$ cat src/rtl/nn_pkg.sv
// Shared constants and types for the classifier back end: class count, argmax FSM states,
// and the class-index type.
package nn_pkg;
  localparam int NUM_CLASSES = 10;
  localparam int IDX_BITS    = 4;

  typedef enum logic [1:0] {IDLE, SCAN, HOLD} argmax_state_e;
  typedef logic [IDX_BITS-1:0] class_idx_t;
endpackage

$ cat src/rtl/layer_argmax_reader.sv
// Snapshots 10 signed neuron outputs on a layer_done rising edge, scans them for the maximum.
// class_valid rises 9 cycles after capture; it holds until class_ready, and edges seen while busy set overrun.
module layer_argmax_reader
  import nn_pkg::*;
#(
  parameter int IN_BITS     = 16,
  parameter int NUM_CLASSES = nn_pkg::NUM_CLASSES,
  parameter int IDX_BITS    = nn_pkg::IDX_BITS
) (
  input  logic                                  clk,
  input  logic                                  rstn,
  input  logic [NUM_CLASSES-1:0][IN_BITS:0]     data_in,
  input  logic                                  layer_done,
  input  logic                                  class_ready,
  output logic                                  class_valid,
  output logic [IDX_BITS-1:0]                   class_idx,
  output logic [IN_BITS:0]                      class_score,
  output logic                                  busy,
  output logic                                  overrun
);

  localparam logic [IDX_BITS-1:0] LAST_IDX = IDX_BITS'(NUM_CLASSES - 1);

  argmax_state_e                   state_q;
  logic [NUM_CLASSES-1:0][IN_BITS:0] buf_q;
  logic signed [IN_BITS:0]         best_score_q;
  logic [IDX_BITS-1:0]             best_idx_q;
  logic [IDX_BITS-1:0]             scan_idx_q;
  logic                            done_d_q;
  logic                            class_valid_q;
  logic [IDX_BITS-1:0]             class_idx_q;
  logic [IN_BITS:0]                class_score_q;
  logic                            busy_q;
  logic                            overrun_q;

  logic                            trigger;
  logic signed [IN_BITS:0]         cand;
  logic                            cand_gt;

  assign trigger = layer_done & ~done_d_q;
  assign cand    = buf_q[scan_idx_q];
  // Strict compare so equal maxima keep the lowest index.
  assign cand_gt = cand > best_score_q;

  always_ff @(posedge clk or negedge rstn) begin
    if (!rstn) begin
      state_q       <= IDLE;
      buf_q         <= '0;
      best_score_q  <= '0;
      best_idx_q    <= '0;
      scan_idx_q    <= '0;
      done_d_q      <= 1'b0;
      class_valid_q <= 1'b0;
      class_idx_q   <= '0;
      class_score_q <= '0;
      busy_q        <= 1'b0;
      overrun_q     <= 1'b0;
    end else begin
      done_d_q <= layer_done;
      // Edges outside IDLE are dropped, never replayed, including one coincident with the handshake.
      if (trigger && state_q != IDLE) begin
        overrun_q <= 1'b1;
      end
      case (state_q)
        IDLE: begin
          if (trigger) begin
            buf_q        <= data_in;
            best_score_q <= data_in[0];
            best_idx_q   <= '0;
            scan_idx_q   <= IDX_BITS'(1);
            busy_q       <= 1'b1;
            state_q      <= SCAN;
          end
        end
        SCAN: begin
          if (cand_gt) begin
            best_score_q <= cand;
            best_idx_q   <= scan_idx_q;
          end
          scan_idx_q <= scan_idx_q + 1'b1;
          if (scan_idx_q == LAST_IDX) begin
            class_idx_q   <= cand_gt ? scan_idx_q : best_idx_q;
            class_score_q <= cand_gt ? cand : best_score_q;
            class_valid_q <= 1'b1;
            busy_q        <= 1'b0;
            state_q       <= HOLD;
          end
        end
        HOLD: begin
          if (class_ready) begin
            class_valid_q <= 1'b0;
            state_q       <= IDLE;
          end
        end
        default: state_q <= IDLE;
      endcase
    end
  end

  assign class_valid = class_valid_q;
  assign class_idx   = class_idx_q;
  assign class_score = class_score_q;
  assign busy        = busy_q;
  assign overrun     = overrun_q;

endmodule

$ cat config.mk
export PLATFORM = ihp-sg13g2
export DESIGN_NAME = layer_argmax_reader
export DESIGN_NICKNAME = d
export VERILOG_FILES = /design/src/rtl/nn_pkg.sv /design/src/rtl/layer_argmax_reader.sv
export SDC_FILE = /design/constraint.sdc
export NUM_CORES = 1
export LEC_CHECK = 0
export BUFFER_PORTS_ARGS = -buffer_cell sg13g2_buf_2
export CAP_MARGIN = 20
export CORE_MARGIN = 18
export CORE_UTILIZATION = 58
export CTS_BUF_LIST = sg13g2_buf_4
export CTS_CLUSTER_DIAMETER = 60
export DETAILED_ROUTE_END_ITERATION = 10
export GPL_TIMING_DRIVEN = 0
export MAX_ROUTING_LAYER = Metal4
export PLACE_DENSITY = 0.93
export SLEW_MARGIN = 20
export SYNTH_ARGS = -nofsm -noshare
export SYNTH_HDL_FRONTEND = slang
export SYNTH_SLANG_ARGS = --single-unit
$ cat constraint.sdc
create_clock -name clk -period 5.4 [get_ports clk]
set_input_delay 0.54 -clock clk [delete_from_list [all_inputs] [get_ports clk]]
set_output_delay 0.54 -clock clk [all_outputs]
set_load 0.02 [all_outputs]
### Yosys cells after proc, flatten, opt, wreduce, memory -nomap -nowiden

Index checks and enable logic that the tools add are counted.

* register bits: 222
* bits in latches: 0
* bits in writable memories: 0
* ROM bits: 0
* input bits: 174
* output and inout bits: 24
* word-level logic and storage cells: 62
* memories: 0

* add/subtract/negate cells: 1
* multipliers: 0
* divide/modulo/power cells: 0
* magnitude comparators: 2
* equality and inequality tests: 6
* shift-type cells: 0
* muxes and demuxes: 20
* bitwise logic cells: 2
* reduce and logical (&&, ||, !) cells: 11

Operator list (number)
* binary-select mux 17 bit (select 4 bit): 1
* two-way mux 17 bit: 3
* one-hot mux 17 bit (2 select lines): 1
* > comparator 17 bit: 1
* one-hot mux 4 bit (2 select lines): 2
* two-way mux 4 bit: 3
* AND reduction 3 bit: 3
* two-way mux 2 bit: 3
* != test 2 bit, second input constant: 3
* one-hot mux 2 bit (3 select lines): 1
* AND reduction 2 bit: 3
* nonzero test 2 bit: 3
* < comparator 4 x 5 -> 1 bit, second input constant: 1
* adder 4 x 1 -> 4 bit, second input constant: 1
* == test 4 bit, second input constant: 1
* two-way mux 1 bit: 4
* one-hot mux 1 bit (2 select lines): 2
* == test 2 x 1 -> 1 bit, second input constant: 1
* == test 2 bit, second input constant: 1
* logical NOT 2 bit: 1
* AND 1 bit: 1
* logical AND 1 bit: 1
* NOT 1 bit: 1

### Longest topological paths before layout

* word-level depth: 5
* mapped depth: 16
* gate-level depth less buffers: 10

### Least setup slack after synthesis

No wires, ideal clock.

* path kind: register to register
* start: register scan_idx_q[0]
* end: register best_score_q[0]
* library setup time: 0.138 ns
* data arrival time: 1.914 ns
* data required time: 5.262 ns
* slack: 3.348 ns
* stages on the path, launching flop included: 16
* buffers on the path: 5
* cell sequence: dfrbpq_1 -> buf_16 -> buf_16 -> mux4_1 -> nor2_1 -> nor3_1 -> a21o_1 -> a221oi_1 -> nand4_1 -> or4_1 -> and4_1 -> buf_4 -> or4_1 -> buf_4 -> buf_8 -> a221oi_1

* longest elaborated chain between the ends: 5

Ends and longest elaborated chain
* start, declared: RTL line layer_argmax_reader.sv:28 `logic [IDX_BITS-1:0] scan_idx_q;`
* start signal, assigned: RTL line layer_argmax_reader.sv:80 `scan_idx_q <= scan_idx_q + 1'b1;`
* binary-select mux 17 bit (select 4 bit) (*): RTL line layer_argmax_reader.sv:41 `assign cand = buf_q[scan_idx_q];`
* two-way mux 17 bit (implied by the code) (*): RTL line layer_argmax_reader.sv:41
* > comparator 17 bit: RTL line layer_argmax_reader.sv:43 `assign cand_gt = cand > best_score_q;`
* two-way mux 17 bit (*): RTL line layer_argmax_reader.sv:76 `if (cand_gt) begin`
* one-hot mux 17 bit (2 select lines) (*): RTL line layer_argmax_reader.sv:64 `case (state_q)`
* end signal, assigned: RTL line layer_argmax_reader.sv:68 `best_score_q <= data_in[0];`
* end signal, assigned: RTL line layer_argmax_reader.sv:77 `best_score_q <= cand;`
* end, declared: RTL line layer_argmax_reader.sv:26 `logic signed [IN_BITS:0] best_score_q;`

Every way passes the cells marked *; elsewhere a longest branch is shown, timed or not. The select of a mux whose other input is x is not followed.
A chain may end at the register's enable or synchronous reset.

### Worst setup path after layout

* start: register scan_idx_q[0]
* end: register best_score_q[12]

The elaborated chain is that of the path after synthesis.

==> metrics.md <==
| Metric | Value |
|---|---|
| Yosys Warn Count | `1` |
| Cell depth of the worst hold path | `1` |
| Reg2Reg Setup Slack | `1.51 ns` |
| CP Cell Sequence | `buf_16, buf_1, buf_16, buf_1, buf_8, buf_1, mux2_1, o21ai_1, nor3_1, o21ai_1, and3_1, nand4_1, or4_1, and4_1, buf_4, nor3_1, buf_4, buf_1, buf_8, buf_1, a221oi_1` |
| Largest net degree at the start of global routing | `9` |
| Syn_nets | `1162` |
| Vias | `9314` |
| TritonCTS clock tree | `built` |
| CP most frequent cell | `buf_1` |
| Worst setup startpoint | `scan_idx_q[0]` |
| VDD IR max | `4.599 mV` |
| Total GRT Usage | `17.82%` |
| Die area | `50530 um2` |
| Max-fanout violation count | `0` |
| Crit path max fanout | `8` |
| Final Util | `68.49%` |
| GPL Wtd Cong | `0.6997` |
| Share of cells above drive strength 1 | `21.32%` |
| Synthesized area per cell | `20.92 um2` |
| Core area | `34850 um2` |
| Max-slew violations | `0` |
| Clock root cell | `buf_4` |
| XOR/XNOR share of the synthesized area | `0.07022%` |
| Worst slew pin tran | `0.4134 ns` |
| Mux contribution to synthesized area | `22.84%` |
| # H-tree levels | `3` |
| Vias in the first global route | `9680` |
| Post-synthesis cell count | `988` |
| Fin crit period | `3.894 ns` |
| Drc violations | `0` |
| Unrepaired setup endpoints after global routing | `false` |
| Most frequent cells in the layout | `mux2_1 (235), dfrbpq_1 (222), buf_2 (210)` |
| Final Cell Area | `23870 um2` |
| DP Area | `23210 um2` |
| Row Count | `49` |
| Post-CTS Resized | `0` |
| Status | `finished clean` |
| Clock Sinks | `222` |
| Setup TNS | `0 ns` |
| Buffers on Ports | `197` |
| GR Overflow Total | `0` |
| Die height | `224.8 um` |
| Cell Area, Synth | `20670 um2` |
| Final hold slack | `0.2562 ns` |
| 1st-iter DRT viols | `596` |
| Final hold violations | `0` |
| Critical Path AT | `4.14 ns` |
| Crit path capture | `best_score_q[12]` |
| Drt total wl | `50200 um` |
| Power Total | `7.374 mW` |
| Register clock-pin slew on the reported worst setup and hold paths | `0.06 ns` |
| P&R area growth vs syn | `15.47%` |
| Min-Delay Path Class | `in2reg` |
| Leakage power | `866.9 nW` |
| Antenna fix cells | `0` |
| WL/cell | `37.54 um` |
| Slew margin rel. | `83.51%` |
| Crit path max-delay cell type | `buf_1` |
| Period utilisation layout | `72.11%` |
| Combinational family with the most area after synthesis | `multiplexers` |
| Num CTS Buffers | `39` |
| CTS Buffer Depth | `3` |
| Starting Density | `59.31%` |
| Setup Skew | `0.01755 ns` |
| Hpwl dp | `41100 um` |
| Count of state elements after synthesis | `222` |
| Vias per cell | `6.966` |
| FF-to-FF path depth | `21` |
| Commonest non-fill, non-tap cell in the layout | `mux2_1` |
| Hold buffers post-CTS | `0` |
| Biggest cell delay along the critical path | `0.34 ns` |
| Max_cap viols | `0` |
| Tapcell Cnt | `0` |
| Initial antenna violation count | `0` |
| Postcts setup bufs | `0` |
| Clock Latency Late Sink | `0.39 ns` |
| Crit. End Element | `register` |
| Top Ports | `198` |
| FMAX | `256.8 MHz` |
| Simple logic cell fraction of the synthesized area | `13.11%` |
| Reg-to-reg endpoint | `best_score_q[12]` |
| Yosys cell types | `35` |
| Die Width | `224.8 um` |
| Final #Nets | `1504` |
| Area fraction in compound gates after synthesis | `6.253%` |
| TritonRoute pass-1 iters | `5` |
| Startpoint class of the critical path | `register` |
| Ys flop type | `dfrbpq_1` |
| Final ANT Viol Nets | `0` |
| Worst R2R Start | `scan_idx_q[0]` |
| FILL cells | `1500` |
| Worst Path Required | `5.64 ns` |
| First-pass GRT wire length | `73880 um` |
| Pwr Density | `308.9 nW/um2` |
| Sequential area share after synthesis | `52.61%` |
| Crit path kind | `reg2reg` |
| # setup viols final | `0` |
[through the flow]
stage	worst slack, ns	cells
global placement	2.042	1185
CTS	1.494	1337
floorplan	3.348	988
finish	1.506	1337
global route	1.253	1337
detailed placement	1.550	1289
[synth_stat cells, types with 4 or more instances]
| library cell | n | area share (%) |
|---|---|---|
| and2_1 | 19 | 0.83 |
| buf_4 | 9 | 0.63 |
| nand2b_1 | 19 | 0.83 |
| nor2b_1 | 11 | 0.48 |
| or3_1 | 7 | 0.43 |
| or2_1 | 8 | 0.35 |
| nand3_1 | 29 | 1.3 |
| a221oi_1 | 24 | 1.7 |
| nand2_1 | 42 | 1.5 |
| a21o_1 | 6 | 0.37 |
| a21oi_1 | 5 | 0.22 |
| buf_1 | 42 | 1.5 |
| buf_16 | 4 | 0.88 |
| a22oi_1 | 31 | 1.6 |
| buf_2 | 13 | 0.57 |
| nor4_1 | 8 | 0.42 |
| buf_8 | 9 | 1.0 |
| dfrbpq_1 | 222 | 53 |
| nor3_1 | 16 | 0.70 |
| mux4_1 | 12 | 2.2 |
| mux2_1 | 235 | 21 |
| nand4_1 | 5 | 0.26 |
| o21ai_1 | 52 | 2.3 |
| inv_1 | 18 | 0.47 |
| nor2_1 | 106 | 3.7 |
| or4_1 | 21 | 1.5 |
[worst max-delay path, delay by kind of cell, from the launching register on]
family	cells	cell delay [ns]
multiplexers	1	0.26
AO/OA/AOI/OAI	3	0.40
buffers and inverters	11	2.10
flip-flops	1	0.23
AND/OR/NAND/NOR	6	0.78
[kinds of logic (layout without fill, tap and decap cells)]
group | count (synthesis) | count (layout)
DFF | 222 | 222
and+or+nand+nor | 303 | 303
buffers and inverters | 96 | 445
muxes | 247 | 247
AOI/OAI and AO/OA | 119 | 119
xor gates and xnor gates | 1 | 1
[registers in the layout, indices dropped and copies added, names as in the netlist]
name          count
buf_q           170
class_score      17
overrun           1
busy              1
state_q           2
class_idx         4
scan_idx_q        4
class_valid       1
best_idx_q        4
best_score_q     17
done_d_q          1
[where the power goes]
group          switching (mW)  internal [mW]  total (mW)
logic                    1.54           1.52        3.06
clock network           0.385          0.290       0.675
registers               0.317           3.32        3.63
total                    2.24           5.13        7.37
[final cells by class]
| class | count | area (um2) | area share [%] |
|---|---|---|---|
| sequential | 222 | 10880 | 45.56 |
| multi-input combinational | 670 | 8740 | 36.61 |
| timing repair buffer | 301 | 2542 | 10.65 |
| buffer | 77 | 947.1 | 3.968 |
| clock buffer | 41 | 595.1 | 2.493 |
| inverter | 19 | 108.9 | 0.4561 |
| clock inverter | 7 | 61.69 | 0.2584 |
[routing by layer]
| metal | routed length [um] | global-route usage [%] | vias to the layer above | part of all wire [%] |
|---|---|---|---|---|
| Metal2 | 24090 | 31.15 | 4367 | 48 |
| Metal5 | 0 | - | - | 0 |
| Metal1 | - | - | 4442 | - |
| Metal4 | 4100 | 1.718 | 0 | 8.2 |
| Metal3 | 22000 | 19.98 | 505 | 44 |
[how the worst min path moves through the flow]
stage                         to  slack [ns]           from
floorplan           class_idx[1]        0.27  best_idx_q[1]
CTS                     done_d_q        0.25     layer_done
detailed placement  class_idx[1]        0.28   class_idx[1]
global placement    class_idx[1]        0.28   class_idx[1]
global route            done_d_q        0.22     layer_done
finish                  done_d_q        0.26     layer_done
Note: power is estimated with default switching activity, not from simulation.
